Note: the PDK is modified. The flow below ran on ASAP7 with modified .lib files, in which the cells' delays, pin capacitances and power were randomly rescaled. The results are therefore not those of the original ASAP7. The other PDK files (.lef, .gds, wire RC) are unchanged.

[config.mk]
export PLATFORM = asap7
export DESIGN_NAME = pc_sequencer_flat
export DESIGN_NICKNAME = d
export VERILOG_FILES = /design/src/rtl/seq_pkg.sv /design/src/rtl/pc_sequencer_if.sv /design/src/rtl/pc_sequencer_op_decode.sv /design/src/rtl/pc_sequencer.sv /design/src/flat_wrapper.sv
export SDC_FILE = /design/constraint.sdc
export NUM_CORES = 1
export LEC_CHECK = 0
export BC_NLDM_LIB_FILES = /design/modified/asap7sc7p5t_AO_RVT_FF_nldm_211120.lib /design/modified/asap7sc7p5t_INVBUF_RVT_FF_nldm_220122.lib /design/modified/asap7sc7p5t_OA_RVT_FF_nldm_211120.lib /design/modified/asap7sc7p5t_SIMPLE_RVT_FF_nldm_211120.lib /design/modified/asap7sc7p5t_SEQ_RVT_FF_nldm_220123.lib
export BUFFER_PORTS_ARGS = -buffer_cell BUFx4_ASAP7_75t_R
export CAP_MARGIN = 10
export CELL_PAD_IN_SITES_DETAIL_PLACEMENT = 0
export CELL_PAD_IN_SITES_GLOBAL_PLACEMENT = 2
export CORE_MARGIN = 1
export CORE_UTILIZATION = 30
export CORNER = BC
export CTS_BUF_LIST = BUFx8_ASAP7_75t_R BUFx16f_ASAP7_75t_R
export CTS_CLUSTER_DIAMETER = 10
export CTS_CLUSTER_SIZE = 30
export DETAILED_ROUTE_END_ITERATION = 16
export PLACE_DENSITY = 0.69
export SYNTH_ARGS = -nofsm -noshare
export SYNTH_HDL_FRONTEND = slang
export SYNTH_SLANG_ARGS = --single-unit
[constraint.sdc]
# times in ps, capacitances in fF
create_clock -name clk -period 260 [get_ports clk]
set_input_delay 26 -clock clk [delete_from_list [all_inputs] [get_ports clk]]
set_output_delay 26 -clock clk [all_outputs]
set_load 0.5 [all_outputs]
[src/rtl/seq_pkg.sv]
// Shared definitions for the program-counter sequencer: opcodes, FSM states,
// C_bus source encodings and the state-to-output decode.
package seq_pkg;

  localparam logic [7:0] OP_NOP  = 8'h00;
  localparam logic [7:0] OP_JMPZ = 8'h10;
  localparam logic [7:0] OP_JMP  = 8'h11;
  localparam logic [7:0] OP_HALT = 8'hFF;

  typedef enum logic [2:0] {
    ST_IDLE,
    ST_RESTART,
    ST_FETCH,
    ST_LATCH,
    ST_DECODE,
    ST_EXEC,
    ST_JUMP,
    ST_HALT
  } seq_state_e;

  typedef enum logic [1:0] {
    CB_NONE = 2'd0,
    CB_JUMP = 2'd1,
    CB_ZERO = 2'd2
  } cbus_sel_e;

  typedef struct packed {
    logic      pc_enable;
    logic      pc_load;
    logic      pc_inc;
    logic      pc_finish;
    cbus_sel_e cbus_sel;
    logic      iram_rd;
    logic      ir_load;
    logic      busy;
    logic      halted;
  } seq_out_t;

  // Moore decode; registered by the caller against the next state.
  function automatic seq_out_t state_outputs(input seq_state_e st);
    seq_out_t o;
    o.pc_enable = st inside {ST_RESTART, ST_FETCH, ST_LATCH, ST_DECODE, ST_EXEC, ST_JUMP};
    o.pc_load   = st inside {ST_RESTART, ST_JUMP};
    o.pc_inc    = (st == ST_LATCH);
    o.pc_finish = (st == ST_HALT);
    o.cbus_sel  = (st == ST_RESTART) ? CB_ZERO :
                  (st == ST_JUMP)    ? CB_JUMP : CB_NONE;
    o.iram_rd   = (st == ST_FETCH);
    o.ir_load   = (st == ST_LATCH);
    o.busy      = !(st inside {ST_IDLE, ST_HALT});
    o.halted    = (st == ST_HALT);
    return o;
  endfunction

endpackage

[src/rtl/pc_sequencer_if.sv]
// Control/data bundle between the sequencer and the PC, IRAM and datapath.
// Handshake: exec_start is a one-cycle request; exec_done completes it and is
// only honoured while the sequencer is in EXEC, including the start cycle.
interface pc_sequencer_if #(parameter int OPW = 8);
  logic           start;
  logic [OPW-1:0] instr;
  logic           z_flag;
  logic           exec_done;
  logic           pc_enable;
  logic           pc_load;
  logic           pc_inc;
  logic           pc_finish;
  logic [1:0]     cbus_sel;
  logic           iram_rd;
  logic           ir_load;
  logic [OPW-1:0] op_code;
  logic           exec_start;
  logic           busy;
  logic           halted;

  modport master (
    input  start, instr, z_flag, exec_done,
    output pc_enable, pc_load, pc_inc, pc_finish, cbus_sel,
           iram_rd, ir_load, op_code, exec_start, busy, halted
  );

  modport slave (
    output start, instr, z_flag, exec_done,
    input  pc_enable, pc_load, pc_inc, pc_finish, cbus_sel,
           iram_rd, ir_load, op_code, exec_start, busy, halted
  );
endinterface

[src/rtl/pc_sequencer_op_decode.sv]
// Combinational opcode classifier; exactly one output is high for any opcode.
module op_decode
  import seq_pkg::*;
#(
  parameter int OPW = 8
) (
  input  logic [OPW-1:0] op,
  output logic           is_halt,
  output logic           is_jmp,
  output logic           is_jmpz,
  output logic           is_nop,
  output logic           is_exec
);

  assign is_halt = (op == OPW'(OP_HALT));
  assign is_jmp  = (op == OPW'(OP_JMP));
  assign is_jmpz = (op == OPW'(OP_JMPZ));
  assign is_nop  = (op == OPW'(OP_NOP));
  assign is_exec = !(is_halt || is_jmp || is_jmpz || is_nop);

endmodule

[src/rtl/pc_sequencer.sv]
// Program-counter sequencer: fetch/latch/decode loop driving PC controls and
// handing datapath opcodes off through the exec_start/exec_done handshake.
module pc_sequencer
  import seq_pkg::*;
#(
  parameter int OPW     = 8,
  parameter int MEM_LAT = 2
) (
  input  logic            clk,
  input  logic            rst_n,
  pc_sequencer_if.master  bus,
  output seq_state_e      state_dbg
);

  localparam logic [3:0] LAT_RELOAD = 4'(MEM_LAT - 1);

  seq_state_e     state_q, state_d;
  logic [3:0]     lat_cnt_q;
  logic [OPW-1:0] op_code_q;
  seq_out_t       out_q;
  logic           exec_start_q;

  logic is_halt, is_jmp, is_jmpz, is_nop, is_exec;

  op_decode #(.OPW(OPW)) u_op_decode (
    .op      (op_code_q),
    .is_halt (is_halt),
    .is_jmp  (is_jmp),
    .is_jmpz (is_jmpz),
    .is_nop  (is_nop),
    .is_exec (is_exec)
  );

  always_comb begin
    state_d = state_q;
    case (state_q)
      ST_IDLE:    if (bus.start) state_d = ST_RESTART;
      ST_RESTART: state_d = ST_FETCH;
      ST_FETCH:   if (lat_cnt_q == 4'd0) state_d = ST_LATCH;
      ST_LATCH:   state_d = ST_DECODE;
      ST_DECODE: begin
        if (is_halt)      state_d = ST_HALT;
        else if (is_jmp)  state_d = ST_JUMP;
        else if (is_jmpz) state_d = bus.z_flag ? ST_JUMP : ST_FETCH;
        else if (is_nop)  state_d = ST_FETCH;
        else if (is_exec) state_d = ST_EXEC;
        else              state_d = ST_FETCH;
      end
      ST_EXEC:    if (bus.exec_done) state_d = ST_FETCH;
      ST_JUMP:    state_d = ST_FETCH;
      ST_HALT:    if (bus.start) state_d = ST_RESTART;
      default:    state_d = ST_IDLE;
    endcase
  end

  // Outputs are decoded from the next state so they line up with state_q.
  always_ff @(posedge clk or negedge rst_n) begin
    if (!rst_n) begin
      state_q      <= ST_IDLE;
      lat_cnt_q    <= 4'd0;
      op_code_q    <= '0;
      out_q        <= '0;
      exec_start_q <= 1'b0;
    end else begin
      state_q      <= state_d;
      out_q        <= state_outputs(state_d);
      exec_start_q <= (state_d == ST_EXEC) && (state_q != ST_EXEC);
      if (state_q == ST_LATCH) op_code_q <= bus.instr;
      if ((state_d == ST_FETCH) && (state_q != ST_FETCH))
        lat_cnt_q <= LAT_RELOAD;
      else if ((state_q == ST_FETCH) && (lat_cnt_q != 4'd0))
        lat_cnt_q <= lat_cnt_q - 4'd1;
    end
  end

  assign bus.pc_enable  = out_q.pc_enable;
  assign bus.pc_load    = out_q.pc_load;
  assign bus.pc_inc     = out_q.pc_inc;
  assign bus.pc_finish  = out_q.pc_finish;
  assign bus.cbus_sel   = out_q.cbus_sel;
  assign bus.iram_rd    = out_q.iram_rd;
  assign bus.ir_load    = out_q.ir_load;
  assign bus.busy       = out_q.busy;
  assign bus.halted     = out_q.halted;
  assign bus.exec_start = exec_start_q;
  assign bus.op_code    = op_code_q;
  assign state_dbg      = state_q;

endmodule

[src/flat_wrapper.sv]
// flat-port wrapper written by rule: the top's interface ports become plain ports
module pc_sequencer_flat import seq_pkg::*;
#(
  parameter int OPW     = 8,
  parameter int MEM_LAT = 2
)
  (clk, rst_n, state_dbg, bus_start, bus_instr, bus_z_flag, bus_exec_done, bus_pc_enable, bus_pc_load, bus_pc_inc, bus_pc_finish, bus_cbus_sel, bus_iram_rd, bus_ir_load, bus_op_code, bus_exec_start, bus_busy, bus_halted);
  pc_sequencer_if #(.OPW(OPW)) bus_i ();
  input  logic clk;
  input  logic rst_n;
  output seq_state_e state_dbg;
  input wire logic [$bits(bus_i.start)-1:0] bus_start;
  input wire logic [$bits(bus_i.instr)-1:0] bus_instr;
  input wire logic [$bits(bus_i.z_flag)-1:0] bus_z_flag;
  input wire logic [$bits(bus_i.exec_done)-1:0] bus_exec_done;
  output wire logic [$bits(bus_i.pc_enable)-1:0] bus_pc_enable;
  output wire logic [$bits(bus_i.pc_load)-1:0] bus_pc_load;
  output wire logic [$bits(bus_i.pc_inc)-1:0] bus_pc_inc;
  output wire logic [$bits(bus_i.pc_finish)-1:0] bus_pc_finish;
  output wire logic [$bits(bus_i.cbus_sel)-1:0] bus_cbus_sel;
  output wire logic [$bits(bus_i.iram_rd)-1:0] bus_iram_rd;
  output wire logic [$bits(bus_i.ir_load)-1:0] bus_ir_load;
  output wire logic [$bits(bus_i.op_code)-1:0] bus_op_code;
  output wire logic [$bits(bus_i.exec_start)-1:0] bus_exec_start;
  output wire logic [$bits(bus_i.busy)-1:0] bus_busy;
  output wire logic [$bits(bus_i.halted)-1:0] bus_halted;
  assign bus_i.start = bus_start;
  assign bus_i.instr = bus_instr;
  assign bus_i.z_flag = bus_z_flag;
  assign bus_i.exec_done = bus_exec_done;
  assign bus_pc_enable = bus_i.pc_enable;
  assign bus_pc_load = bus_i.pc_load;
  assign bus_pc_inc = bus_i.pc_inc;
  assign bus_pc_finish = bus_i.pc_finish;
  assign bus_cbus_sel = bus_i.cbus_sel;
  assign bus_iram_rd = bus_i.iram_rd;
  assign bus_ir_load = bus_i.ir_load;
  assign bus_op_code = bus_i.op_code;
  assign bus_exec_start = bus_i.exec_start;
  assign bus_busy = bus_i.busy;
  assign bus_halted = bus_i.halted;
  pc_sequencer #(.OPW(OPW), .MEM_LAT(MEM_LAT)) u_core (.clk(clk), .rst_n(rst_n), .bus(bus_i), .state_dbg(state_dbg));
endmodule
[asap7_excerpts/config.mk]
# From asap7/config.mk (excerpt)
# The design's config.mk overrides what is set with ?=.
export DONT_USE_CELLS          = *x1p*_ASAP7* *xp*_ASAP7*
export DONT_USE_CELLS          += SDF* ICG*
export PLACE_DENSITY ?= 0.60
export MIN_ROUTING_LAYER       ?= M2
export MIN_CLK_ROUTING_LAYER   ?= M4
export MAX_ROUTING_LAYER       ?= M7
[asap7_excerpts/tech.lef]
# From asap7/lef/asap7_tech_1x_201209.lef (excerpt)
LAYER M2
  TYPE ROUTING ;
  DIRECTION HORIZONTAL ;
  WIDTH 0.018 ;
  PITCH 0.045 0.036 ;
END M2
LAYER M3
  TYPE ROUTING ;
  DIRECTION VERTICAL ;
  PITCH 0.036 ;
  WIDTH 0.018 ;
END M3
LAYER M4
  TYPE ROUTING ;
  DIRECTION HORIZONTAL ;
  PITCH 0.048 ;
  WIDTH 0.024 ;
END M4
LAYER M5
  TYPE ROUTING ;
  DIRECTION VERTICAL ;
  PITCH 0.048 ;
  WIDTH 0.024 ;
END M5
LAYER M6
  TYPE ROUTING ;
  DIRECTION HORIZONTAL ;
  PITCH 0.064 ;
  WIDTH 0.032 ;
END M6
LAYER M7
  TYPE ROUTING ;
  DIRECTION VERTICAL ;
  PITCH 0.064 ;
  WIDTH 0.032 ;
  TYPE ROUTING ;
  DIRECTION VERTICAL ;
END M7
# From asap7/lef/asap7sc7p5t_28_R_1x_220121a.lef (excerpt)
SITE asap7sc7p5t
  CLASS CORE ;
  SIZE 0.054 BY 0.270 ;
END asap7sc7p5t
[asap7_excerpts/setRC.tcl]
# From asap7/setRC.tcl (excerpt)
# kohm/um and fF/um, for estimates until the routed wires are extracted.
set_layer_rc -layer M2 -resistance 4.62311E-02 -capacitance 1.84542E-01
set_layer_rc -layer M3 -resistance 3.63251E-02 -capacitance 1.53955E-01
set_layer_rc -layer M4 -resistance 2.03083E-02 -capacitance 1.89434E-01
set_layer_rc -layer M5 -resistance 1.93005E-02 -capacitance 1.71593E-01
set_layer_rc -layer M6 -resistance 1.18619E-02 -capacitance 1.76146E-01
set_layer_rc -layer M7 -resistance 1.25311E-02 -capacitance 1.47030E-01
set_wire_rc -signal -resistance 3.23151E-02 -capacitance 1.73323E-01
set_wire_rc -clock -resistance 5.13971E-02 -capacitance 1.44549E-01
[asap7_excerpts/modified/cells.lib]
/* Modified .lib (not the original ASAP7 values) */
/* An excerpt, not the whole library; the values are the modified ones that the flow read. It holds,
   for a selection of cell families, the type with the most instances after synthesis of the first
   run. Some cells of the worst setup path after synthesis of the first run are included. Some of
   that path's arcs have their delay table, with only the index points near the path's slews and
   loads. Where several tables fit an arc's edges, the slowest sets its delay; tables that set no
   delay on this path are left out. The other tables are samples, cut to their first index points.
   All files have the units and conditions of the first. Everything else is left out. */
/* /design/modified/asap7sc7p5t_AO_RVT_FF_nldm_211120.lib (modified) */
library (asap7sc7p5t_AO_RVT_FF_nldm_211120) {
  delay_model : table_lookup;
  capacitive_load_unit (1,ff);
  leakage_power_unit : "1pW";
  time_unit : "1ps";
  voltage_unit : "1V";
  nom_voltage : 0.77;
  lu_table_template (delay_template_7x7_x1) {
    variable_1 : input_net_transition;
    variable_2 : total_output_net_capacitance;
  }
  cell (AO21x1_ASAP7_75t_R) {
    area : 0.08748;
    leakage_power () {
      value : 93.4972;
    }
    pin (Y) {
      direction : output;
      function : "(A1 * A2) + (B)";
    }
    pin (A1) {
      direction : input;
      capacitance : 0.669609;
    }
    pin (A2) {
      direction : input;
      capacitance : 0.684907;
    }
    pin (B) {
      direction : input;
      capacitance : 0.68522;
    }
  }
  cell (AO32x1_ASAP7_75t_R) {
    area : 0.11664;
    pin (Y) {
      direction : output;
      function : "(A1 * A2 * A3) + (B1 * B2)";
      timing () {
        related_pin : "A3";
        timing_sense : positive_unate;
        timing_type : combinational;
        when : "(A1 * A2 * B1 * !B2)";
        cell_fall (delay_template_7x7_x1) {
          index_1 ("10, 20, 40, 80");
          index_2 ("0.72, 1.44, 2.88");
          values ( \
            "29.192, 32.3362, 37.5743", \
            "32.2522, 35.3973, 40.6248", \
            "37.558, 40.7204, 46.0412", \
            "45.9412, 49.3292, 54.7836" \
          );
        }
      }
    }
    pin (A1) {
      direction : input;
      capacitance : 0.600408;
    }
    pin (A2) {
      direction : input;
      capacitance : 0.507316;
    }
    pin (A3) {
      direction : input;
      capacitance : 0.558844;
    }
    pin (B1) {
      direction : input;
      capacitance : 0.524782;
    }
    pin (B2) {
      direction : input;
      capacitance : 0.478536;
    }
  }
}
/* /design/modified/asap7sc7p5t_INVBUF_RVT_FF_nldm_220122.lib (modified) */
library (asap7sc7p5t_INVBUF_RVT_FF_nldm_211120) {
  lu_table_template (delay_template_7x7_x1) {
    variable_1 : input_net_transition;
    variable_2 : total_output_net_capacitance;
  }
  power_lut_template (power_template_7x7_x1) {
    variable_1 : input_transition_time;
    variable_2 : total_output_net_capacitance;
  }
  cell (BUFx2_ASAP7_75t_R) {
    area : 0.0729;
    leakage_power () {
      value : 53.0569;
    }
    pin (Y) {
      direction : output;
      function : "A";
      timing () {
        related_pin : "A";
        timing_sense : positive_unate;
        timing_type : combinational;
        cell_rise (delay_template_7x7_x1) {
          index_1 ("5, 10, 20");
          index_2 ("1.44, 2.88, 5.76");
          values ( \
            "11.4214, 13.4798, 17.1297", \
            "12.7938, 14.8469, 18.4991", \
            "15.2259, 17.2662, 20.9091" \
          );
        }
      }
    }
    pin (A) {
      direction : input;
      capacitance : 0.513567;
    }
  }
  cell (INVx1_ASAP7_75t_R) {
    area : 0.04374;
    leakage_power () {
      value : 40.4441;
    }
    pin (Y) {
      direction : output;
      function : "!A";
      timing () {
        related_pin : "A";
        timing_sense : negative_unate;
        timing_type : combinational;
        cell_rise (delay_template_7x7_x1) {
          index_1 ("5, 10, 20");
          index_2 ("0.72, 1.44");
          values ( \
            "4.63325, 6.39499", \
            "5.95176, 7.89517", \
            "7.81771, 10.3991" \
          );
        }
      }
      internal_power () {
        related_pin : "A";
        rise_power (power_template_7x7_x1) {
          index_1 ("5, 10, 20");
          index_2 ("0.72, 1.44, 2.88");
          values ( \
            "0.0936684, 0.0964698, 0.0987684", \
            "0.0901866, 0.0918726, 0.093579", \
            "0.0914028, 0.0920616, 0.0926112" \
          );
        }
      }
    }
    pin (A) {
      direction : input;
      capacitance : 0.629019;
    }
  }
}
/* /design/modified/asap7sc7p5t_OA_RVT_FF_nldm_211120.lib (modified) */
library (asap7sc7p5t_OA_RVT_FF_nldm_211120) {
  lu_table_template (delay_template_7x7_x1) {
    variable_1 : input_net_transition;
    variable_2 : total_output_net_capacitance;
  }
  cell (OA211x2_ASAP7_75t_R) {
    area : 0.11664;
    pin (Y) {
      direction : output;
      function : "(A1 * B * C) + (A2 * B * C)";
      timing () {
        related_pin : "C";
        timing_sense : positive_unate;
        timing_type : combinational;
        when : "(A1 * A2 * B)";
        cell_fall (delay_template_7x7_x1) {
          index_1 ("5, 10");
          index_2 ("1.44, 2.88");
          values ( \
            "31.7581, 35.1563", \
            "33.5446, 36.9583" \
          );
        }
      }
    }
    pin (A1) {
      direction : input;
      capacitance : 0.514108;
    }
    pin (A2) {
      direction : input;
      capacitance : 0.541898;
    }
    pin (B) {
      direction : input;
      capacitance : 0.415166;
    }
    pin (C) {
      direction : input;
      capacitance : 0.424898;
    }
  }
  cell (OAI21x1_ASAP7_75t_R) {
    area : 0.11664;
    leakage_power () {
      value : 85.1644;
    }
    pin (Y) {
      direction : output;
      function : "(!A1 * !A2) + (!B)";
    }
    pin (A1) {
      direction : input;
      capacitance : 1.17725;
    }
    pin (A2) {
      direction : input;
      capacitance : 1.02497;
    }
    pin (B) {
      direction : input;
      capacitance : 1.30995;
    }
  }
}
/* /design/modified/asap7sc7p5t_SIMPLE_RVT_FF_nldm_211120.lib (modified) */
library (asap7sc7p5t_SIMPLE_RVT_FF_nldm_250407) {
  lu_table_template (delay_template_7x7) {
    variable_1 : input_net_transition;
    variable_2 : total_output_net_capacitance;
  }
  power_lut_template (power_template_7x7) {
    variable_1 : input_transition_time;
    variable_2 : total_output_net_capacitance;
  }
  cell (AND4x1_ASAP7_75t_R) {
    area : 0.10206;
    cell_leakage_power : 38.3349;
    leakage_power () {
      value : 38.3349;
    }
    pin (Y) {
      direction : output;
      function : "(A * B * C * D)";
    }
    pin (A) {
      direction : input;
      capacitance : 0.552376;
    }
    pin (B) {
      direction : input;
      capacitance : 0.515642;
    }
    pin (C) {
      direction : input;
      capacitance : 0.514173;
    }
    pin (D) {
      direction : input;
      capacitance : 0.529247;
    }
  }
  cell (AND4x2_ASAP7_75t_R) {
    area : 0.11664;
    pin (Y) {
      direction : output;
      function : "(A * B * C * D)";
      timing () {
        related_pin : "D";
        timing_sense : positive_unate;
        timing_type : combinational;
        cell_fall (delay_template_7x7) {
          index_1 ("20, 40");
          index_2 ("1.44, 2.88");
          values ( \
            "13.4539, 15.0156", \
            "17.0542, 18.6835" \
          );
        }
      }
    }
    pin (A) {
      direction : input;
      capacitance : 0.551752;
    }
    pin (B) {
      direction : input;
      capacitance : 0.515459;
    }
    pin (C) {
      direction : input;
      capacitance : 0.513548;
    }
    pin (D) {
      direction : input;
      capacitance : 0.528442;
    }
  }
  cell (NAND2x1_ASAP7_75t_R) {
    area : 0.08748;
    cell_leakage_power : 93.4692;
    leakage_power () {
      value : 93.4692;
    }
    pin (Y) {
      direction : output;
      function : "(!A) + (!B)";
      timing () {
        related_pin : "A";
        timing_sense : negative_unate;
        timing_type : combinational;
        cell_rise (delay_template_7x7) {
          index_1 ("5, 10, 20");
          index_2 ("0.72, 1.44, 2.88");
          values ( \
            "7.21209, 9.0742, 12.6938", \
            "8.7364, 10.6096, 14.2539", \
            "11.4337, 13.6625, 17.4505" \
          );
        }
      }
    }
    pin (A) {
      direction : input;
      capacitance : 0.927923;
    }
    pin (B) {
      direction : input;
      capacitance : 0.929273;
    }
  }
  cell (NOR2x1_ASAP7_75t_R) {
    area : 0.08748;
    cell_leakage_power : 40.8269;
    leakage_power () {
      value : 40.8269;
    }
    pin (Y) {
      direction : output;
      function : "(!A * !B)";
      internal_power () {
        related_pin : "B";
        rise_power (power_template_7x7) {
          index_1 ("5, 10, 20");
          index_2 ("0.72, 1.44");
          values ( \
            "0.390461, 0.399484", \
            "0.380428, 0.387911", \
            "0.378655, 0.382452" \
          );
        }
      }
    }
    pin (A) {
      direction : input;
      capacitance : 0.81708;
    }
    pin (B) {
      direction : input;
      capacitance : 0.828143;
    }
  }
  cell (NOR2x2_ASAP7_75t_R) {
    area : 0.1458;
    pin (Y) {
      direction : output;
      function : "(!A * !B)";
      timing () {
        related_pin : "A";
        timing_sense : negative_unate;
        timing_type : combinational;
        cell_fall (delay_template_7x7) {
          index_1 ("20, 40, 80");
          index_2 ("1.44, 2.88");
          values ( \
            "11.7872, 14.322", \
            "15.1553, 18.4894", \
            "19.7303, 24.0369" \
          );
        }
      }
    }
    pin (A) {
      direction : input;
      capacitance : 1.58123;
    }
    pin (B) {
      direction : input;
      capacitance : 1.66993;
    }
  }
  cell (OR3x1_ASAP7_75t_R) {
    area : 0.08748;
    cell_leakage_power : 48.0524;
    leakage_power () {
      value : 48.0524;
    }
    pin (Y) {
      direction : output;
      function : "(A) + (B) + (C)";
      timing () {
        related_pin : "A";
        timing_sense : positive_unate;
        timing_type : combinational;
        cell_rise (delay_template_7x7) {
          index_1 ("5, 10");
          index_2 ("0.72, 1.44");
          values ( \
            "7.88857, 9.53222", \
            "8.99984, 10.6456" \
          );
        }
      }
    }
    pin (A) {
      direction : input;
      capacitance : 0.732138;
    }
    pin (B) {
      direction : input;
      capacitance : 0.686769;
    }
    pin (C) {
      direction : input;
      capacitance : 0.72382;
    }
  }
  cell (TIEHIx1_ASAP7_75t_R) {
    area : 0.04374;
    cell_leakage_power : 0.795658;
    leakage_power () {
      value : 0.795658;
    }
    pin (H) {
      direction : output;
      function : "1";
    }
  }
}
/* /design/modified/asap7sc7p5t_SEQ_RVT_FF_nldm_220123.lib (modified) */
library (asap7sc7p5t_SEQ_RVT_FF_nldm_220123) {
  lu_table_template (delay_template_7x7) {
    variable_1 : input_net_transition;
    variable_2 : total_output_net_capacitance;
  }
  power_lut_template (passive_power_template_7x1) {
    variable_1 : input_transition_time;
  }
  cell (DFFASRHQNx1_ASAP7_75t_R) {
    area : 0.37908;
    leakage_power () {
      value : 175.417;
    }
    pin (QN) {
      direction : output;
      function : "IQN";
      timing () {
        related_pin : "CLK";
        timing_sense : non_unate;
        timing_type : rising_edge;
        cell_fall (delay_template_7x7) {
          index_1 ("5, 10, 20");
          index_2 ("0.72, 1.44, 2.88");
          values ( \
            "45.2878, 50.1465, 57.9782", \
            "47.1877, 52.0526, 59.8852", \
            "50.6624, 55.5196, 63.3629" \
          );
        }
      }
    }
    pin (CLK) {
      direction : input;
      capacitance : 0.372332;
      internal_power () {
        when : "(!D * !RESETN * !SETN * !QN)";
        rise_power (passive_power_template_7x1) {
          index_1 ("5, 10");
          values ( \
            "0.177285, 0.17472" \
          );
        }
      }
    }
    pin (D) {
      direction : input;
      capacitance : 0.461337;
    }
    pin (RESETN) {
      direction : input;
      capacitance : 0.594153;
    }
    pin (SETN) {
      direction : input;
      capacitance : 0.8617;
    }
    ff (IQN,IQNN) {
      clear : "!SETN";
      clocked_on : "CLK";
      next_state : "!D";
      preset : "!RESETN";
    }
  }
}
The following results are with the modified .lib, not the original.
# Word-level counts from Yosys, hierarchy flattened
# Cells that the tools add are included.
# word_totals
elab_cells,63
output_inout_bits,22
ff_bits,24
inputBits,13
# classes
n_addsub,1
muxes,14
n_reduce_logical,18
n_eq_ne,19
# ops
op,n
$mux 3,9
$eq 3x3->1 const B,8
$pmux 3 s6,1
$eq 8x5->1 const B,2
$eq 3x2->1 const B,4
$eq 8x8->1 const B,1
$logic_not 8->1,1
$mux 4,2
$eq 3x1->1 const B,2
$logic_not 3->1,2
$reduce_bool 2->1,3
$reduce_bool 6->1,1
$logic_not 4->1,1
$reduce_bool 4->1,1
$reduce_or 2->1,2
$sub 4x1->4 const B,1
$logic_and 1x1->1,3
$logic_or 1x1->1,3
$ne 3x2->1 const B,1
$ne 3x3->1 const B,1
$mux 2,1
$logic_not 1->1,1
$mux 1,1

# Longest topological paths before layout
# Gate-level depths: netlist of the first run.
# depth
ltp_word,13
depth_mapped,8
ltp_nobuf,7

# By module
# Synthesis of the first run repeated with hierarchy kept, for this count alone.
# unflattened
cells_unflattened,136
area_unflattened_um2,19.012
# modules_own_cells
module,seq_area_each_um2,cells_each,instances,area_each_um2
pc_sequencer,8.719,123,1,17.496
op_decode,0.000,13,1,1.516

# Worst setup path before layout of the first run
# No wires, ideal clock.
# synth_path
path_type,reg-to-reg
from,"register u_core.op_code_q[5], in the netlist u_core.bus.op_code[5]"
to,register u_core.lat_cnt_q[1]
synth_period_minus_slack_ps,212.7
setup_slack_ps,47.3
t_arrival_ps,205.2
required_time_ps,252.5
path_buffers,0
setup_ps,7.5
stages_incl_launch_ff,7
path_cell_list,DFFASRHQNx1 AND4x2 OA211x2 AO21x1 AOI21x1 NOR2x2 AO32x1
# synth_via
elab_chain_cells,13
word_cells_on_any_way,17
classes_between,eq/ne: 4; mux: 7; reduce/logical: 6
# synth_lines
element,line,source
"start, declared",pc_sequencer.sv:19,logic [OPW-1:0] op_code_q;
"start signal, assigned",pc_sequencer.sv:68,if (state_q == ST_LATCH) op_code_q <= bus.instr;
$eq 8x8->1 / $eq 8x5->1 (equally long branches),"pc_sequencer_op_decode.sv:15, pc_sequencer_op_decode.sv:16",
$logic_or 1x1->1 (3 in a row),pc_sequencer_op_decode.sv:19,assign is_exec = !(is_halt || is_jmp || is_jmpz || is_nop);
$mux 3,pc_sequencer.sv:46,else if (is_exec) state_d = ST_EXEC;
$mux 3,pc_sequencer.sv:45,else if (is_nop) state_d = ST_FETCH;
$mux 3,pc_sequencer.sv:44,else if (is_jmpz) state_d = bus.z_flag ? ST_JUMP : ST_FETCH;
$mux 3,pc_sequencer.sv:43,else if (is_jmp) state_d = ST_JUMP;
$mux 3 *,pc_sequencer.sv:42,if (is_halt) state_d = ST_HALT;
$pmux 3 s6 *,pc_sequencer.sv:36,case (state_q)
$eq 3x2->1 *,pc_sequencer.sv:69,if ((state_d == ST_FETCH) && (state_q != ST_FETCH))
$logic_and 1x1->1 *,pc_sequencer.sv:69,
$mux 4 / $reduce_bool 2->1 (equally long branches),--,
"end signal, assigned",pc_sequencer.sv:72,lat_cnt_q <= lat_cnt_q - 4'd1;
"end, declared",pc_sequencer.sv:18,logic [3:0] lat_cnt_q;
# Every way passes the cells marked *; elsewhere a longest branch is shown, timed or not.
# A chain may end at the register's enable or synchronous reset.

# Worst setup path after layout of the first run
# Ends and elaborated chain as after synthesis.

# Cells and area after synthesis of the first run, for the excerpt's cell types
# synth_cell_usage
lib_cell,n,area_um2
INVx1,25,1.094
DFFASRHQNx1,23,8.719
NOR2x1,13,1.137
AO21x1,12,1.050
NAND2x1,7,0.612
BUFx2,7,0.510
AND4x1,5,0.510
OAI21x1,4,0.467
OR3x1,3,0.262
NOR2x2,1,0.146
AND4x2,1,0.117
AO32x1,1,0.117
OA211x2,1,0.117
TIEHIx1,1,0.044
other types (11),27,2.639
total,131,17.540

# Worst setup path after synthesis of the first run, arc by arc
# No wires, ideal clock.
# synth_launch
path_type,reg-to-reg
launch_clk_at_ps,0.0
# synth_arcs
lib_cell,arc,edges,input_slew_ps,fanout,output_load_fF,cell_delay_ps
DFFASRHQNx1,CLK->QN,rise->fall,0.0,3,1.96,51.1
AND4x2,D->Y,fall->fall,27.1,2,1.35,14.6
OA211x2,C->Y,fall->fall,5.1,2,1.31,31.5
AO21x1,B->Y,fall->fall,12.8,1,1.18,23.0
AOI21x1,A2->Y,fall->rise,11.9,9,7.38,33.3
NOR2x2,A->Y,rise->fall,60.2,3,2.35,19.9
AO32x1,A3->Y,fall->fall,22.4,1,0.46,31.8
# synth_capture
t_arrival_ps,205.2
required_time_ps,252.5
setup_slack_ps,47.3

The following results are with the modified .lib, not the original.
==> results of run 1 <==
-- cell families after synthesis --
family,count (synthesis)
AO/OA/AOI/OAI,26
buffers and inverters,36
flip-flops,23
other,1
AND/OR/NAND/NOR,45
-- path summary, 6_finish.rpt --
| kind | slack (ps) | to |
|---|---|---|
| setup reg to reg | 31 | u_core.lat_cnt_q[1]$_DFFE_PN0P_ |
| hold reg to reg | 48 | u_core.lat_cnt_q[3]$_DFFE_PN0P_ |
| setup / recovery | 31 | u_core.lat_cnt_q[1]$_DFFE_PN0P_ |
| min in group clk | 13 | u_core.bus.op_code[7]$_DFFE_PN0P_ |
| hold / removal | 1 | u_core.lat_cnt_q[3]$_DFFE_PN0P_ |
| max in group asynchronous | 245 | u_core.bus.op_code[1]$_DFFE_PN0P_ |
-- where the power goes --
| group | internal (mW) | switching (mW) | leakage (nW) |
|---|---|---|---|
| sequential | 0.105 | 0.0376 | 2.33 |
| clock | 0.0490 | 0.0355 | 0.319 |
| combinational | 0.192 | 0.201 | 6.85 |
-- layout make-up --
type | count | share of cell area, %
multi-input combinational | 71 | 29.0
inverter | 28 | 5.32
timing repair buffer | 37 | 15.6
tap | 56 | 6.85
tie | 23 | 4.22
sequential | 23 | 36.6
clock buffer | 3 | 2.20
clock inverter | 1 | 0.245
-- synthesized netlist by cell type --
library cell,n
OAI21x1,4
OR2x2,2
INVx2,3
AND4x2,1
AND2x2,5
AND4x1,5
AO32x1,1
AOI211x1,1
BUFx3,1
AO21x1,12
NAND2x1,7
NOR2x2,1
NAND3x1,1
OR4x1,2
AOI21x1,3
INVx1,25
AND3x1,4
DFFASRHQNx1,23
OA211x2,1
TIEHIx1,1
OR3x1,3
OR5x1,1
NOR2x1,13
BUFx2,7
OA21x2,4
-- per-stage QoR --
step	cells	hold slack (ps)	setup WS (ps)	utilization [%]
after global placement	237	29.9	32.7	40.3
after global routing	242	3.75	22.9	41.4
after floorplan	153	5.04	47.3	-
final	242	1.13	31.1	41.4
after detailed placement	237	29.8	32.8	40.3
after CTS	242	1.78	30.9	41.4
-- routing by layer --
metal  track usage [%]  up-vias  part of all wire, %
M1                   -      499                    -
M2                9.23      673                   37
M3                8.80       64                   46
M4                2.72       20                   10
M5                2.03        0                  5.4
M6                   0        0                    0
M7                   0        -                    0
-- worst max-delay path: cells and delay by family (launching register included) --
kind | cells | cell delay, ps
AND/OR/NAND/NOR | 2 | 38
flip-flops | 1 | 58
AO/OA/AOI/OAI | 4 | 127
-- registers in the layout (all words and copies together) (netlist names) --
signal / cells
u_core.bus.busy: 1
u_core.bus.cbus_sel: 2
u_core.bus.exec_start: 1
u_core.bus.iram_rd: 1
u_core.bus.op_code: 8
u_core.bus.pc_finish: 1
u_core.bus.pc_inc: 1
u_core.bus.pc_load: 1
u_core.lat_cnt_q: 4
u_core.state_dbg: 3
==> impl_metrics.json, run 1 <==
{
  "worstMarginPinSlew_ps": 70.9,
  "period_share_pct": 88.0,
  "final_common_cell": "BUFx4",
  "max_slew_margin_pct": 77.8,
  "synth_top_cells_by_area": "DFFASRHQNx1 (50%), NOR2x1 (6.5%), INVx1 (6.2%)",
  "clk_latency_ps": 30,
  "grt_pass1_wl_microns": 526,
  "path_cells": "AND4x2, OA211x2, AO21x1, AOI21x1, NOR2x2, AO32x1",
  "io_pins": 35,
  "place_congestion": 0.499,
  "synth-simple-area-share_pct": 24.1,
  "drv_cap": 0,
  "n_antenna_cell": 0,
  "skew_ps": 1.24,
  "num_vias": 1256,
  "regArea_sq_um": 8.72,
  "dieArea_sq_um": 93.0,
  "yosys.area.top_type_share_pct": 49.7,
  "root_buffer": "BUFx8",
  "synthToLayoutAreaGrowth_pct": 35.9,
  "cp.required_ps": 285,
  "vias_per_cell": 5.19,
  "grt_pass1_vias": 1168,
  "cts.path.max_buffers": 2,
  "nets": 200,
  "die_x_microns": 9.65,
  "total_power_uw": 620,
  "num_rows": 28,
  "crit_path_start": "u_core.bus.op_code[5]$_DFFE_PN0P_",
  "drive_gt1_share_pct": 31.2,
  "multi_input_area_sq_um": 6.91,
  "grt_remaining_overflow": 0,
  "p_leak_nw": 9.50,
  "hp-class": "in2async",
  "syn-instance-count": 131,
  "syn_avg_cell_area_sq_um": 0.134,
  "crit_path_start_kind": "flop",
  "critical-path-slowest-cell": "DFFASRHQNx1",
  "drt_iter0_markers": 8,
  "cp-end-kind": "flop",
  "ys_seq_area_share_pct": 49.7,
  "synthDistinctLibCells": 25,
  "postRouteAntennaNets": 0,
  "synth_comb_area_leader": "simple AND/OR/NAND/NOR gates",
  "synthXorXnorAreaFrac_pct": 0,
  "htree_levels": 1,
  "rsz0062_at_grt": "no",
  "outcome": "completed",
  "cts_buffers": 3,
  "grt_usage_pct": 4.62,
  "fin_area_sq_um": 23.8,
  "ff2ff_path_depth": 6,
  "fin_crit_ps": 229,
  "routedWlPerCell_microns": 1.37,
  "wl_m2_microns": 124,
  "crit_arrival_ps": 253,
  "synth_fa_ha_area_share_pct": 0,
  "fin_tns_setup_ps": 0,
  "synth_compound_area_share_pct": 15.3,
  "grt_max_degree": 24,
  "peakVddDrop_mv": 4.04,
  "cts_tree": "done",
  "n_fill_cell": 299,
  "layout_common_cells": "BUFx4 (34), INVx1 (25), DFFASRHQNx1 (23), TIEHIx1 (23), NOR2x1 (13)",
  "die_y_microns": 9.65,
  "netlist_area_sq_um": 17.5,
  "clk_pin_slew_worst_paths_ps": 10,
  "port_buffers": 34,
  "final-hold-violation-count": 0,
  "start_util_pct": 30.5,
  "max_freq_mhz": 4370,
  "cts_resized": 0,
  "finalSetupViolations": 0,
  "remaining_drc_errors": 0,
  "rr_startpoint": "u_core.bus.op_code[5]$_DFFE_PN0P_",
  "dr.pass1.iters": 2,
  "ys_warn_count": 1,
  "wl_microns": 331,
  "ys_ff_latch": 23,
  "yosys.area.top_type": "DFFASRHQNx1",
  "cp_slowest_stage_delay_ps": 58,
  "path_class": "reg2reg",
  "postCtsSetupBuffers": 0,
  "dpl_cell_area_sq_um": 23.2,
  "hold_buffers": 1,
  "wl_m3_microns": 153,
  "worstPathMaxFanout": 9,
  "wl_m4_microns": 34,
  "maxSlewViolCount": 0,
  "power_density_mw_per_mm2": 26000,
  "clock_sinks": 23,
  "dp_hpwl_microns": 262,
  "core-area_sq_um": 57.6
}
Note: power is estimated with default switching activity, not from simulation.
==> inputs of run 2 (changes only) <==
--- a/config.mk
+++ b/config.mk
@@ -17,6 +17,7 @@
 export CTS_CLUSTER_DIAMETER = 10
 export CTS_CLUSTER_SIZE = 30
 export DETAILED_ROUTE_END_ITERATION = 16
+export GPL_TIMING_DRIVEN = 0
 export PLACE_DENSITY = 0.69
 export SYNTH_ARGS = -nofsm -noshare
 export SYNTH_HDL_FRONTEND = slang
The following results are with the modified .lib, not the original.
==> impl_metrics.json, run 2 (synthesized netlist as in run 1, its figures left out) <==
{
  "power_density_mw_per_mm2": 26200,
  "root_buffer": "BUFx8",
  "multi_input_area_sq_um": 6.91,
  "final-hold-violation-count": 0,
  "peakVddDrop_mv": 3.76,
  "cts_resized": 0,
  "skew_ps": 1.37,
  "fin_area_sq_um": 24.3,
  "start_util_pct": 30.5,
  "cp-end-kind": "flop",
  "num_rows": 28,
  "clk_latency_ps": 30,
  "cts_tree": "done",
  "port_buffers": 34,
  "stdcell_count": 248,
  "remaining_drc_errors": 0,
  "dp.cells": 243,
  "hp-class": "in2async",
  "wl_microns": 342,
  "drv_cap": 0,
  "regArea_sq_um": 8.72,
  "place_congestion": 0.499,
  "synthToLayoutAreaGrowth_pct": 38.3,
  "period_share_pct": 88.8,
  "grt_pass1_wl_microns": 565,
  "n_fill_cell": 314,
  "dp_hpwl_microns": 275,
  "dr.pass1.iters": 2,
  "worst_slack_ps": 29.2,
  "final_common_cell": "BUFx4",
  "max_slew_margin_pct": 77.2,
  "cp_slowest_stage_delay_ps": 57,
  "outcome": "completed",
  "worstPathMaxFanout": 9,
  "post-route-util_pct": 42.1,
  "max_freq_mhz": 4330,
  "cts_buffers": 3,
  "cp.required_ps": 285,
  "clock_sinks": 23,
  "num_vias": 1288,
  "grt_remaining_overflow": 0,
  "path_class": "reg2reg",
  "die_x_microns": 9.65,
  "total_power_uw": 636,
  "p_leak_nw": 9.70,
  "holdWs_ps": 0.541,
  "nets": 206,
  "dieArea_sq_um": 93.0,
  "cts.path.max_buffers": 2,
  "dpl_cell_area_sq_um": 23.6,
  "critical-path-slowest-cell": "DFFASRHQNx1",
  "grt_pass1_vias": 1332,
  "cp_top_family": "compound AO/OA/AOI/OAI gates",
  "clk_pin_slew_worst_paths_ps": 11,
  "finalSetupViolations": 0,
  "worstMarginPinSlew_ps": 73.0,
  "layout_common_cells": "BUFx4 (34), INVx1 (25), DFFASRHQNx1 (23), TIEHIx1 (23), NOR2x1 (13)",
  "vias_per_cell": 5.19,
  "drt_iter0_markers": 15,
  "core-area_sq_um": 57.6,
  "grt_max_degree": 24,
  "crit_arrival_ps": 256,
  "routedWlPerCell_microns": 1.38,
  "fin_crit_ps": 231,
  "path_cells": "AND4x2, OA211x2, AO21x1, AOI21x1, NOR2x2, AO32x1",
  "drive_gt1_share_pct": 33.3,
  "grt_usage_pct": 4.85,
  "largest_reg_flops": 8,
  "maxSlewViolCount": 0,
  "fin_tns_setup_ps": 0,
  "pre_cts_ws_ps": 30.1,
  "n_antenna_cell": 0,
  "crit_path_start_kind": "flop",
  "io_pins": 35,
  "path_buf_inv": 0,
  "htree_levels": 1,
  "die_y_microns": 9.65,
  "rsz0062_at_grt": "no",
  "postRouteAntennaNets": 0
}
run 2: layer usage:
layer	wire [microns]	global-route usage [%]	up-vias
M1	-	-	511
M2	127	9.27	702
M3	168	9.99	55
M4	28	2.13	20
M5	17	2.32	0
M6	0	0	0
M7	0	0	-
run 2: worst paths after layout:
| kind | startpoint | endpoint | slack [ps] | depth (start not counted) |
|---|---|---|---|---|
| max | u_core.bus.op_code[5]$_DFFE_PN0P_ | u_core.lat_cnt_q[1]$_DFFE_PN0P_ | 29 | 6 |
| min | rst_n | u_core.bus.iram_rd$_DFF_PN0_ | 0.5 | 2 |
| max reg2reg | u_core.bus.op_code[5]$_DFFE_PN0P_ | u_core.lat_cnt_q[1]$_DFFE_PN0P_ | 29 | 6 |
| min reg2reg | u_core.lat_cnt_q[3]$_DFFE_PN0P_ | u_core.lat_cnt_q[3]$_DFFE_PN0P_ | 47 | 1 |
| max in group asynchronous | rst_n | u_core.bus.busy$_DFF_PN0_ | 246 | 2 |
| min in group clk | bus_instr[7] | u_core.bus.op_code[7]$_DFFE_PN0P_ | 13 | 2 |
run 2: cell type report:
cell class              count  share of cell area (%)
flip-flops and latches     23                    35.9
multi-input cells          71                    28.5
repair buffers             35                    14.6
well taps                  56                    6.73
inverters                  28                    5.23
tie cells                  23                    4.15
plain buffers               8                    2.46
clock buffers               3                    2.16
clock inverters             1                   0.240
run 2: where the power goes:
group	internal (mW)	switching (mW)
logic	0.202	0.211
clock network	0.0490	0.0367
registers	0.105	0.0317
total	0.356	0.280
run 2: repair_timing:
item                                   4_1_cts  5_1_grt
endpoints found under the hold margin       23        0
setup buffers                                0        0
hold buffers                                 1        0
==> inputs of run 3 (changes only) <==
--- a/config.mk
+++ b/config.mk
@@ -10,7 +10,7 @@
 export CAP_MARGIN = 10
 export CELL_PAD_IN_SITES_DETAIL_PLACEMENT = 0
 export CELL_PAD_IN_SITES_GLOBAL_PLACEMENT = 2
-export CORE_MARGIN = 1
+export CORE_MARGIN = 1.5
 export CORE_UTILIZATION = 30
 export CORNER = BC
 export CTS_BUF_LIST = BUFx8_ASAP7_75t_R BUFx16f_ASAP7_75t_R
The following results are with the modified .lib, not the original.
==> impl_metrics.json, run 3 (synthesized netlist as in run 1, its figures left out) <==
{
  "pwr-share-comb_pct": 65.2,
  "grt_pass1_vias": 1284,
  "postCtsSetupBuffers": 0,
  "cts_resized": 0,
  "max_freq_mhz": 4330,
  "wl_microns": 359,
  "p_sw_share_pct": 44.0,
  "htree_levels": 1,
  "final-hold-violation-count": 0,
  "clk_latency_ps": 30,
  "regArea_sq_um": 8.72,
  "switchingPower_uw": 280,
  "die_x_microns": 10.6,
  "remaining_drc_errors": 0,
  "max_slew_margin_pct": 76.6,
  "n_antenna_cell": 0,
  "period_share_pct": 88.9,
  "grt_pass1_wl_microns": 585,
  "postRouteAntennaNets": 0,
  "peakVddDrop_mv": 5.40,
  "routedWlPerCell_microns": 1.46,
  "largest_reg_flops": 8,
  "dieArea_sq_um": 113,
  "multi_input_area_sq_um": 6.91,
  "dp_hpwl_microns": 299,
  "p_leak_nw": 9.68,
  "p_int_uw": 356,
  "top_usage_layer": "M2",
  "grt_usage_pct": 4.13,
  "outcome": "completed",
  "core-area_sq_um": 55.5,
  "cts_tree": "done",
  "cts.path.max_buffers": 2,
  "start_util_pct": 31.6,
  "die_y_microns": 10.6,
  "power_density_mw_per_mm2": 26300,
  "rsz0062_at_grt": "no",
  "n_fill_cell": 314,
  "drive_gt1_share_pct": 32.8,
  "io_pins": 35,
  "maxSlewViolCount": 0,
  "crit_arrival_ps": 255,
  "root_buffer": "BUFx8",
  "num_vias": 1268,
  "cts_buffers": 3,
  "use_m4_pct": 2.44,
  "worstPathMaxFanout": 9,
  "clk_pin_slew_worst_paths_ps": 10,
  "drv_cap": 0,
  "final_common_cell": "BUFx4",
  "fin_tns_setup_ps": 0,
  "port_buffers": 34,
  "fin_crit_ps": 231,
  "dp.cells": 241,
  "layout_common_cells": "BUFx4 (34), INVx1 (26), DFFASRHQNx1 (23), TIEHIx1 (23), NOR2x1 (13)",
  "place_congestion": 0.498,
  "path_class": "reg2reg",
  "dr.pass1.iters": 3,
  "reg2reg_slack_ps": 29,
  "clock_sinks": 23,
  "num_rows": 27,
  "total_power_uw": 636,
  "seqPwrFrac_pct": 21.5,
  "cp.required_ps": 284,
  "grt_remaining_overflow": 0,
  "use_m2_pct": 8.52,
  "hold_buffers": 1,
  "stdcell_count": 246,
  "skew_ps": 1.35,
  "power_frac_clock_pct": 13.2,
  "finalSetupViolations": 0,
  "grt_max_degree": 24,
  "worstMarginPinSlew_ps": 75.0,
  "nets": 206,
  "grtUsagem3_pct": 7.65,
  "hp-class": "in2async",
  "synthToLayoutAreaGrowth_pct": 37.9,
  "crit_path_start_kind": "flop",
  "vias_per_cell": 5.15,
  "drt_iter0_markers": 20,
  "cp-end-kind": "flop"
}
[run 3: cell count changes in the layout (fill, tap and decap cells not counted)]
cell,delta
INVx2,-1
INVx1,+1
[run 3: power by group through the flow]
stage	clock network, mW	registers, mW	logic (mW)
floorplan	0	0.134	0.292
global placement	0	0.138	0.416
detailed placement	0	0.139	0.419
CTS	0.0856	0.138	0.420
global route	0.0901	0.142	0.441
finish	0.0841	0.137	0.415
[run 3: layout make-up]
| class | instances | area share [%] |
|---|---|---|
| plain buffers | 8 | 2.47 |
| clock inverters | 1 | 0.181 |
| clock buffers | 3 | 2.17 |
| flip-flops and latches | 23 | 36.0 |
| inverters | 28 | 5.24 |
| repair buffers | 35 | 14.6 |
| multi-input cells | 71 | 28.6 |
| tie cells | 23 | 4.16 |
| well taps | 54 | 6.51 |
[run 3: critical path: stages, from the launching register on]
cell and delay [ps]:
DFFASRHQNx1 59, AND4x2 14, OA211x2 32, AO21x1 23, AOI21x1 38, NOR2x2 23, AO32x1 33
[run 3: routing by layer]
metal	share of wire, %	up-vias	wire [microns]
M7	0	-	0
M6	0	0	0
M5	5.0	0	18
M4	8.9	20	32
M3	45	53	163
M2	40	684	144
M1	-	511	-
[run 3: worst paths after layout]
check | cells after the start | end | from
worst max register to register | 6 | u_core.lat_cnt_q[1]$_DFFE_PN0P_ | u_core.bus.op_code[1]$_DFFE_PN0P_
max in group asynchronous | 2 | u_core.bus.op_code[6]$_DFFE_PN0P_ | rst_n
worst max-delay path | 6 | u_core.lat_cnt_q[1]$_DFFE_PN0P_ | u_core.bus.op_code[1]$_DFFE_PN0P_
worst min-delay path | 2 | u_core.bus.busy$_DFF_PN0_ | rst_n
min in group clk | 2 | u_core.bus.op_code[4]$_DFFE_PN0P_ | bus_instr[4]
worst min register to register | 1 | u_core.lat_cnt_q[3]$_DFFE_PN0P_ | u_core.lat_cnt_q[3]$_DFFE_PN0P_
[run 3: through the flow]
step                utilization [%]  cell area (sq um)  setup slack [ps]  hold slack (ps)
floorplan                         -               18.5              47.3             5.04
global placement               42.4               23.5              30.3             30.0
detailed placement             42.4               23.5              30.4             29.9
CTS                            43.6               24.2              28.5             2.49
global route                   43.6               24.2              20.6             2.04
finish                         43.6               24.2              28.8             1.09
